--- config.mk ---
export PLATFORM = asap7
export DESIGN_NAME = aes_round_ctrl
export DESIGN_NICKNAME = d
export VERILOG_FILES = /design/src/rtl/aes_ctrl_pkg.sv /design/src/rtl/sync_edge.sv /design/src/rtl/aes_round_ctrl.sv
export SDC_FILE = /design/constraint.sdc
export NUM_CORES = 1
export LEC_CHECK = 0
export BUFFER_PORTS_ARGS = -buffer_cell BUFx2_ASAP7_75t_R
export CAP_MARGIN = 20
export CELL_PAD_IN_SITES_DETAIL_PLACEMENT = 1
export CELL_PAD_IN_SITES_GLOBAL_PLACEMENT = 1
export CORE_UTILIZATION = 40
export CORNER = TC
export DETAILED_ROUTE_END_ITERATION = 6
export GPL_TIMING_DRIVEN = 0
export PLACE_DENSITY_LB_ADDON = 0.1
export SYNTH_ARGS = -nofsm -noshare
export SYNTH_HDL_FRONTEND = slang
export SYNTH_SLANG_ARGS = --single-unit
--- constraint.sdc ---
# times in ps, capacitances in fF
create_clock -name clk -period 216 [get_ports clk]
set_input_delay 43.2 -clock clk [delete_from_list [all_inputs] [get_ports clk]]
set_output_delay 43.2 -clock clk [all_outputs]
set_load 1 [all_outputs]
--- src/rtl/aes_ctrl_pkg.sv ---
// Shared types and constants for the AES-128 round sequencer.
// Latency: n/a (types, constants and a pure function only).
// Backpressure: n/a.
package aes_ctrl_pkg;

  typedef enum logic [2:0] {
    IDLE,
    LOADING,
    INIT,
    ROUND,
    DONE
  } aes_ctrl_state_t;

  localparam logic [7:0] RCON_INIT = 8'h01;
  localparam logic [7:0] RCON_POLY = 8'h1B;

  // Multiply by x in GF(2^8), reducing modulo the AES polynomial.
  function automatic logic [7:0] xtime(input logic [7:0] b);
    return {b[6:0], 1'b0} ^ (b[7] ? RCON_POLY : 8'h00);
  endfunction

endpackage

--- src/rtl/sync_edge.sv ---
// Multi-flop synchronizer for an asynchronous strobe, with rise/fall pulses.
// Latency: STAGES cycles pin-to-level; edges are one cycle wide after that.
// Backpressure: none; the input is sampled every clk cycle.
module sync_edge #(
  parameter int STAGES = 2
) (
  input  logic clk,
  input  logic reset,
  input  logic din,
  output logic dout,
  output logic rise,
  output logic fall
);

  logic [STAGES-1:0] sync_q;
  logic [STAGES-1:0] sync_d;
  logic              prev_q;
  logic              prev_d;

  // Shift the pin into the chain; remember the last synchronized level.
  always_comb begin
    sync_d = {sync_q[STAGES-2:0], din};
    prev_d = sync_q[STAGES-1];
  end

  // Synchronizer chain and edge-detect history register.
  always_ff @(posedge clk or posedge reset) begin
    if (reset) begin
      sync_q <= '0;
      prev_q <= 1'b0;
    end else begin
      sync_q <= sync_d;
      prev_q <= prev_d;
    end
  end

  assign dout = sync_q[STAGES-1];
  assign rise = ~prev_q & dout;
  assign fall = prev_q & ~dout;

endmodule

--- src/rtl/aes_round_ctrl.sv ---
// Iterative AES-128 round sequencer: INIT AddRoundKey, rounds 1..NR, then done.
// Latency: NR+2 clk cycles from the synchronized load falling edge to done.
// Backpressure: optional stall input (macro AES_ROUND_CTRL_STALL_EN) freezes the sequence.
module aes_round_ctrl
  import aes_ctrl_pkg::*;
#(
  parameter int NR          = 10,
  parameter int SYNC_STAGES = 2
) (
  input  logic       clk,
  input  logic       reset,
  input  logic       load,
`ifdef AES_ROUND_CTRL_STALL_EN
  input  logic       stall,
`endif
  output logic [3:0] round_num,
  output logic       sel_initial,
  output logic       state_en,
  output logic       key_en,
  output logic       last_round,
  output logic [7:0] rcon,
  output logic       busy,
  output logic       done
);

  localparam logic [3:0] NR_L = 4'(NR);

  logic load_s;
  logic load_rise;
  logic load_fall;
  logic stall_in;

`ifdef AES_ROUND_CTRL_STALL_EN
  assign stall_in = stall;
`else
  assign stall_in = 1'b0;
`endif

  sync_edge #(
    .STAGES (SYNC_STAGES)
  ) u_load_sync (
    .clk   (clk),
    .reset (reset),
    .din   (load),
    .dout  (load_s),
    .rise  (load_rise),
    .fall  (load_fall)
  );

  aes_ctrl_state_t state_q, state_d;
  logic [3:0]      round_q, round_d;
  logic [7:0]      rcon_q, rcon_d;
  logic            hold;
  logic            sel_initial_q, sel_initial_d;
  logic            en_q, en_d;
  logic            last_round_q, last_round_d;
  logic            busy_q, busy_d;
  logic            done_q, done_d;

  // Next state, round counter and Rcon. While INIT/ROUND are active load_s was
  // low the cycle before, so a high load_s there is always a rising edge.
  always_comb begin
    state_d = state_q;
    round_d = round_q;
    rcon_d  = rcon_q;
    hold    = 1'b0;
    case (state_q)
      IDLE: begin
        if (load_s) state_d = LOADING;
      end
      LOADING: begin
        if (load_fall) state_d = INIT;
      end
      INIT: begin
        if (load_rise) begin
          state_d = LOADING;
          round_d = '0;
          rcon_d  = '0;
        end else if (stall_in) begin
          hold = 1'b1;
        end else begin
          state_d = ROUND;
          round_d = 4'd1;
          rcon_d  = RCON_INIT;
        end
      end
      ROUND: begin
        if (load_rise) begin
          state_d = LOADING;
          round_d = '0;
          rcon_d  = '0;
        end else if (stall_in) begin
          hold = 1'b1;
        end else if (round_q == NR_L) begin
          state_d = DONE;
          rcon_d  = '0;
        end else begin
          round_d = round_q + 4'd1;
          rcon_d  = xtime(rcon_q);
        end
      end
      DONE: begin
        if (load_s) begin
          state_d = LOADING;
          round_d = '0;
        end
      end
      default: begin
        state_d = IDLE;
        round_d = '0;
        rcon_d  = '0;
      end
    endcase
  end

  // Moore outputs decoded from the next state so they register alongside it.
  always_comb begin
    sel_initial_d = (state_d == INIT);
    busy_d        = (state_d == INIT) || (state_d == ROUND);
    en_d          = busy_d && !hold;
    last_round_d  = (state_d == ROUND) && (round_d == NR_L);
    done_d        = (state_d == DONE);
  end

  // State, counter and output registers; reset aborts from any state.
  always_ff @(posedge clk or posedge reset) begin
    if (reset) begin
      state_q       <= IDLE;
      round_q       <= '0;
      rcon_q        <= '0;
      sel_initial_q <= 1'b0;
      en_q          <= 1'b0;
      last_round_q  <= 1'b0;
      busy_q        <= 1'b0;
      done_q        <= 1'b0;
    end else begin
      state_q       <= state_d;
      round_q       <= round_d;
      rcon_q        <= rcon_d;
      sel_initial_q <= sel_initial_d;
      en_q          <= en_d;
      last_round_q  <= last_round_d;
      busy_q        <= busy_d;
      done_q        <= done_d;
    end
  end

  assign round_num   = round_q;
  assign rcon        = rcon_q;
  assign sel_initial = sel_initial_q;
  assign state_en    = en_q;
  assign key_en      = en_q;
  assign last_round  = last_round_q;
  assign busy        = busy_q;
  assign done        = done_q;

endmodule

Yosys cells after proc, flatten, opt, wreduce, memory -nomap -nowiden
Cells that the tools add are included.
{ "totals": {"n_memories": 0, "mem_bits_rw": 0, "reg_bits": 22, "latch_bits": 0, "elab_cells": 46, "in_bits": 3, "rom_bits": 0, "out_inout_bits": 18} }
{ "op_classes": {"n_eq_ne": 9, "shifts": 0, "n_mul": 0, "n_mux": 16, "n_div": 0, "n_addsub": 1, "n_reduce_logical": 6, "bitwise": 5, "order_cmp": 0} }
{ "ops": {"columns": ["cell", "n"], "rows": [
  ["case mux 8 bit (3 select lines)", 1],
  ["two-way mux 8 bit", 2],
  ["case mux 4 bit (4 select lines)", 1],
  ["equality test 3 x 2 -> 1 bit, second input constant", 4],
  ["two-way mux 3 bit", 4],
  ["two-way mux 4 bit", 3],
  ["case mux 3 bit (4 select lines)", 1],
  ["equality test 4 bit, second input constant", 2],
  ["XOR 8 x 5 -> 8 bit", 1],
  ["equality test 3 bit, second input constant", 2],
  ["two-way mux 5 bit", 1],
  ["adder 4 x 1 -> 4 bit, second input constant", 1],
  ["OR reduction 2 bit", 2],
  ["equality test 3 x 1 -> 1 bit, second input constant", 1],
  ["zero test 3 bit", 1],
  ["OR reduction 3 bit", 1],
  ["bitwise AND 1 bit", 2],
  ["two-way mux 1 bit", 2],
  ["two-way mux 2 bit", 1],
  ["inverter 1 bit", 2],
  ["logical AND 1 bit", 1],
  ["logical OR 1 bit", 1]
]} }

Longest topological paths before layout
Gate-level depths: netlist (run 1).
{ "logic_depth": {"ltp_word": 6, "depth_mapped": 6, "mapped_depth_nobuf": 5} }

Hierarchy
A second synthesis (run 1) with hierarchy kept.
{ "unflattened": {"cells_unflattened": 102, "hier_area_um2": 15.353} }
{ "modules_own_cells": {"columns": ["mod", "seq_area_each_um2", "instances", "area_each_um2", "cells_per_inst"], "rows": [
  ["aes_round_ctrl", 6.444, 1, 13.764, 93],
  ["sync_edge", 1.137, 1, 1.589, 9]
]} }

Worst setup path after synthesis (run 1)
No wires, ideal clock.
{ "synth_path": {"path_type": "register to register", "start": "register state_q[0]", "end": "register last_round_q (netlist: last_round)", "period_less_slack_ps": 244.5, "required_ps": 194.3, "path_buffers": 0, "setup_time_ps": 21.7, "path_stages_with_launch": 6, "setup_slack_ps": -28.5, "t_arrival_ps": 222.7, "cell_sequence": "DFFASRHQNx1 > INVx1 > AND2x2 > OA211x2 > OA211x2 > AND4x2"} }
{ "synth_via": {"elab_chain_cells": 5, "elab_cells_between_ends": 16, "classes_between": "6 x eq/ne; 6 x mux; 4 x reduce/logical"} }
{ "synth_rtl": {"columns": ["element", "line_no", "rtl"], "rows": [
  ["start: declaration", "aes_round_ctrl.sv:50", "aes_ctrl_state_t state_q, state_d;"],
  ["start signal: assignment", "aes_round_ctrl.sv:137", "state_q <= state_d;"],
  ["equality test 3 x 1 -> 1 bit, or another cell as far along", "aes_round_ctrl.sv:67", "case (state_q)"],
  ["OR reduction 2 bit (no line) / two-way mux 3 bit (equally long branches)", null, null],
  ["case mux 4 bit (4 select lines) / case mux 3 bit (4 select lines) (equally long branches)", "aes_round_ctrl.sv:67", null],
  ["equality test 4 bit / equality test 3 x 2 -> 1 bit (equally long branches)", "aes_round_ctrl.sv:121", "last_round_d = (state_d == ROUND) && (round_d == NR_L);"],
  ["logical AND 1 bit *", "aes_round_ctrl.sv:121", null],
  ["via last_round_d", "aes_round_ctrl.sv:56", "logic last_round_q, last_round_d;"],
  ["end signal: assignment", "aes_round_ctrl.sv:142", "last_round_q <= last_round_d;"],
  ["end: declaration", "aes_round_ctrl.sv:56", null]
]} }
Mark *: on every way through the listed nets, which the timed path passes. The rest lies on a longest branch.
A chain may end at the register's enable or synchronous reset.

Final worst setup path (run 1)
{ "layout_path": {"start": "register state_q[1]", "end": "register last_round_q (netlist: last_round)"} }
{ "layout_via": {"elab_chain_cells": 5, "elab_cells_between_ends": 16, "classes_between": "6 x eq/ne; 6 x mux; 4 x reduce/logical"} }
{ "layout_rtl": {"columns": ["element", "line_no", "rtl"], "rows": [
  ["equality test 3 x 1 -> 1 bit / zero test 3 bit (equally long branches)", "aes_round_ctrl.sv:67", null],
  ["OR reduction 2 bit (no line)", null, null],
  ["case mux 4 bit (4 select lines) *", "aes_round_ctrl.sv:67", null],
  ["via round_d[3]", "aes_round_ctrl.sv:51", "logic [3:0] round_q, round_d;"],
  ["equality test 4 bit *", "aes_round_ctrl.sv:121", null],
  ["logical AND 1 bit *", "aes_round_ctrl.sv:121", null],
  ["via last_round_d", "aes_round_ctrl.sv:56", null]
]} }
Marked as above.

==> results of run 1 <==
## per-stage QoR
stage / std cells / hold WS [ps] / instance area [µm²] / total power [mW]
floorplan: 121 / 32.8 / 16.4 / 0.266
global placement: 185 / 47.8 / 19.2 / 0.303
global route: 203 / 3.46 / 21.1 / 0.411
finish: 203 / 7.17 / 21.1 / 0.395
CTS: 200 / 5.27 / 20.7 / 0.390
detailed placement: 185 / 48.6 / 19.2 / 0.307
## what timing repair did
| item | CTS | global route |
|---|---|---|
| setup buffers | 10 | 3 |
| hold buffers | 1 | 0 |
| endpoints found under the setup margin | 20 | 17 |
| gates resized for setup | 6 | 5 |
| pin swaps | 0 | 4 |
| endpoints found under the hold margin | 1 | 0 |
## synthesized netlist by cell type (all sizes together)
cell       instances  share of area, %
TIEHI              1              0.28
INV               24               8.5
DFFASRHQN         20                49
AO32               1              0.75
AND2               4               2.3
OAI22              7               6.6
AO211              1               1.5
NOR2               2               1.1
OA211              5               3.8
XNOR2              3               3.1
OR3                1              0.56
OA22               1              0.94
AO31               1               1.5
AO21               6               3.4
OA31               1               1.4
BUF                4               3.1
NAND2              4               2.3
OA21               2               1.3
OR2                5               2.8
AND3               3               1.7
AND4               4               2.8
OR4                2               1.3
## sequential cells by signal, indices dropped and copies added (netlist names)
name	count
u_load_sync.prev_q	1
u_load_sync.sync_q	2
state_q	2
sel_initial	1
round_num	4
done	1
last_round	1
rcon	8
## cell families (layout without fill, tap and decap cells)
| family | after synthesis | in the layout | synth area share (%) |
|---|---|---|---|
| buf+inv | 28 | 66 | 11.6 |
| compound gates | 25 | 25 | 21.2 |
| simple gates | 25 | 25 | 14.9 |
| flops | 20 | 20 | 49.0 |
| xor+xnor | 3 | 3 | 3.11 |
| other cells | 1 | 20 | 0.282 |
## cell type report
type | instances | area [µm²]
Fill cell | 264 | 15.4
Multi-Input combinational cell | 53 | 6.27
Clock buffer | 4 | 0.394
Timing Repair Buffer | 34 | 2.90
Tap cell | 44 | 1.28
Tie cell | 20 | 0.875
Buffer | 4 | 0.452
Inverter | 24 | 1.37
Sequential cell | 20 | 7.58
## routing by layer
layer  vias to the layer above  share of wire [%]  track usage (%)
M7                           -                  0                0
M6                           0                  0                0
M5                           0                2.5             2.45
M4                          11                8.1             2.21
M3                          62                 49             11.9
M2                         623                 40             14.2
M1                         429                  -                -
## critical path: stages (launching register included)
cell and delay, ps:
DFFASRHQNx1 66, BUFx12 32, INVx8 9, OA21x2 27, AND4x1 30, OA22x2 24, AND4x2 34
## worst paths after layout
check | startpoint | end | slack, ps
max | state_q[1] | last_round | -20
min | load | u_load_sync.sync_q[0] | 7
max reg2reg | state_q[1] | last_round | -20
min reg2reg | u_load_sync.sync_q[0] | u_load_sync.sync_q[1] | 46
max in group asynchronous | reset | rcon[1] | 153
min in group asynchronous | reset | round_num[3] | 32
## power by group through the flow
stage	Clock (mW)	Combinational, mW	Sequential (mW)
detailed placement	0	0.166	0.141
floorplan	0	0.130	0.137
global route	0.0689	0.213	0.129
finish	0.0642	0.203	0.128
global placement	0	0.164	0.140
CTS	0.0658	0.196	0.128
==> results.cfg, run 1 <==
[floorplanning]
io_pins = 21
die_w_um = 8.22
core_um2 = 36.6
num_rows = 22
die_area_um2 = 67.6
die_h_um = 8.22
initial_core_util_pct = 42.3

[final_layout]
final_common_cell = BUFx2
nets = 163
layout_common_cells = BUFx2, DFFASRHQNx1, TIEHIx1
area_growth_pct = 36.4
utilization_pct = 57.8
drive_above_1_share_pct = 49.1
n_antenna_cell = 0

[timing]
slew_violations = 0
worst_slew_pin_slew_ps = 171
hold_viol = 0
max_freq_mhz = 4230
rsz0062_at_grt = yes
setup_violations = 13
final.period_utilization_pct = 109
final.setup.tns_ps = -174
period_needed_ps = 236
slew_headroom_pct = 46.5
setup_ws_ps = -20.5
skew_ps = 4.12

[synthesis]
netlist_area_um2 = 15.5
ys_warn_count = 1
seq_area_frac_synth_pct = 49.0
synth_cell_types = 26
ys_seq_elements = 20
syn_area_per_cell_um2 = 0.152
syn_inst = 102

[setup_path]
reg2regPathDepth = 6
path_max_fanout = 6
crit_type = flip-flop to flip-flop
endpoint_kind = flip-flop
worstPathRequired_ps = 250
worstPathArrival_ps = 271
setup.worst_path.start_class = flip-flop

[pwr]
combPwrFrac_pct = 51.4
switchingPower_mw = 0.149
p_clk_share_pct = 16.3
p_sw_share_pct = 37.7
ir_worst_vdd_mv = 4.94
p_seq_share_pct = 32.3
p_leak_nw = 16.9
p_int_mw = 0.246
p_per_area_nw_per_um2 = 18700

[global_routing]
grt_max_degree = 21
grt_pass1_vias = 1094
grt_overflow = 0
grt_first_pass_wirelength_um = 523
grtUsageTotal_pct = 6.23

[clocking]
cts_tree = built
path_clk_slew_ps = 35
worstSkewPairLatency_ps = 47
cts_buffer_depth = 2
cts_htree_levels = 1
clockRootBuffer = BUFx2
cts_sinks = 20
numCtsBuffers = 3

[routing]
wl_m4_um = 26
drc = 0
via_per_inst = 5.54
first_pass_iters = 2
wirelength_um = 321
wl_m3_um = 156
vias = 1125
wire_per_inst_um = 1.58
ant_nets = 0
wl_m2_um = 130
drt-initial-drc-count = 26

[worst_hold_path]
holdPathStages = 2
min_path_type = input pin to flip-flop

[placed_design]
dpl.hpwl_um = 231
port_buffers = 20
pre_cts_ws_ps = -30.1
place_congestion = 0.513

[run_status]
violations = negative setup slack
status = finished with violations

[run]
max_cap_violations = 0
Power figures use the tool's default switching activity.
==> run 2: changes to the inputs <==
--- a/config.mk
+++ b/config.mk
@@ -9,7 +9,7 @@
 export CAP_MARGIN = 20
 export CELL_PAD_IN_SITES_DETAIL_PLACEMENT = 1
 export CELL_PAD_IN_SITES_GLOBAL_PLACEMENT = 1
-export CORE_UTILIZATION = 40
+export CORE_UTILIZATION = 30
 export CORNER = TC
 export DETAILED_ROUTE_END_ITERATION = 6
 export GPL_TIMING_DRIVEN = 0
==> results.cfg, run 2 (synthesis results as in run 1) <==
[floorplanning]
num_rows = 26
initial_core_util_pct = 30.9
die_w_um = 9.18
core_um2 = 50.0
io_pins = 21
die_h_um = 9.18
die_area_um2 = 84.3

[final_layout]
final_common_cell = BUFx2
stdcell_count = 210
nets = 163
n_antenna_cell = 0
layout_common_cells = BUFx2, DFFASRHQNx1, TIEHIx1
largest_reg_flops = 8
utilization_pct = 42.0
fin_area_um2 = 21.0
fillerInstances = 339
drive_above_1_share_pct = 48.1
area_growth_pct = 35.8

[routing]
via_per_inst = 5.30
first_pass_iters = 2
wire_per_inst_um = 1.52
vias = 1112
wirelength_um = 319
drt-initial-drc-count = 17
ant_nets = 0
drc = 0

[setup_path]
cp_top_family = simple AND/OR/NAND/NOR gates
slowest_stage = DFFASRHQNx1
setup.worst_path.start_class = flip-flop
crit_buf_inv = 2
worstPathRequired_ps = 248
worstPathArrival_ps = 275
path_max_fanout = 6
endpoint_kind = flip-flop
crit_type = flip-flop to flip-flop
slowest_delay_ps = 67
crit_chain = BUFx12 > INVx8 > OA21x2 > AND4x1 > OA22x2 > AND4x2

[clocking]
cts_htree_levels = 1
clockRootBuffer = BUFx2
cts_sinks = 20
cts_tree = built
path_clk_slew_ps = 33
worstSkewPairLatency_ps = 46
cts_buffer_depth = 2
numCtsBuffers = 3

[placed_design]
dpl.hpwl_um = 228
port_buffers = 20
place_area_um2 = 19.4
place_congestion = 0.522
dp_cells = 193
pre_cts_ws_ps = -31.1

[run]
max_cap_violations = 0

[pwr]
ir_worst_vdd_mv = 2.78
p_per_area_nw_per_um2 = 18100
p_leak_nw = 16.2
power.total_mw = 0.381

[worst_hold_path]
min_path_type = input pin to flip-flop

[timing]
worst_slew_pin_slew_ps = 174
slew_violations = 0
rsz0062_at_grt = yes
setup_violations = 14
whs_ps = 9.32
hold_viol = 0
max_freq_mhz = 4120
setup_ws_ps = -26.9
final.period_utilization_pct = 112
skew_ps = 3.88
slew_headroom_pct = 45.7
period_needed_ps = 243
final.setup.tns_ps = -208

[run_status]
status = finished with violations
violations = negative setup slack

[global_routing]
grt_overflow = 0
grt_pass1_vias = 1042
grt_first_pass_wirelength_um = 522
grt_max_degree = 21
grtUsageTotal_pct = 4.88
[run 2: cell count changes in the layout (fill, tap and decap cells not counted), sizes merged]
cell,change
BUF,-1
[run 2: cell type report]
type                       count  area (µm²)  share of cell area, %
buffer                         4       0.452                   2.15
timing repair buffer          34        2.78                   13.2
tie                           20       0.875                   4.16
multi-input combinational     53        6.25                   29.8
clock buffer                   3       0.219                   1.04
inverter                      24        1.34                   6.38
tap                           52        1.52                   7.21
sequential                    20        7.58                   36.1
[run 2: worst register-to-register path: cells and delay by family, from the launching register on]
kind,cells,stage delay (ps)
AO/OA/AOI/OAI,2,53
buffers and inverters,2,42
flip-flops,1,67
AND/OR/NAND/NOR,2,68
[run 2: per-layer routing]
layer | wire, µm | track usage, % | share of wire (%) | vias up
M1 | - | - | - | 428
M2 | 137 | 11.2 | 43 | 630
M3 | 152 | 9.35 | 48 | 41
M4 | 21 | 1.77 | 6.6 | 13
M5 | 9 | 1.50 | 2.8 | 0
M6 | 0 | 0 | 0 | 0
M7 | 0 | 0 | 0 | -
[run 2: worst paths after layout]
kind | startpoint | endpoint | slack [ps] | depth (start not counted)
max in group asynchronous | reset | rcon[2] | 150 | 2
setup / recovery | state_q[1] | last_round | -27 | 6
hold / removal | load | u_load_sync.sync_q[0] | 9 | 2
min in group asynchronous | reset | round_num[3] | 36 | 2
setup reg to reg | state_q[1] | last_round | -27 | 6
hold reg to reg | u_load_sync.sync_q[0] | u_load_sync.sync_q[1] | 47 | 1
[run 2: what timing repair did]
item | CTS | global route
endpoints found under the hold margin | 1 | 0
gates resized for setup | 6 | 1
hold buffers | 1 | 0
setup endpoints to repair | 19 | 17
setup buffers | 11 | 2
pin swaps | 6 | 5
[run 2: where the power goes]
| part | switching [mW] | internal (mW) | leakage (nW) |
|---|---|---|---|
| registers | 0.0210 | 0.108 | 3.11 |
| clock network | 0.0318 | 0.0146 | 0.205 |
| logic | 0.0951 | 0.111 | 12.9 |
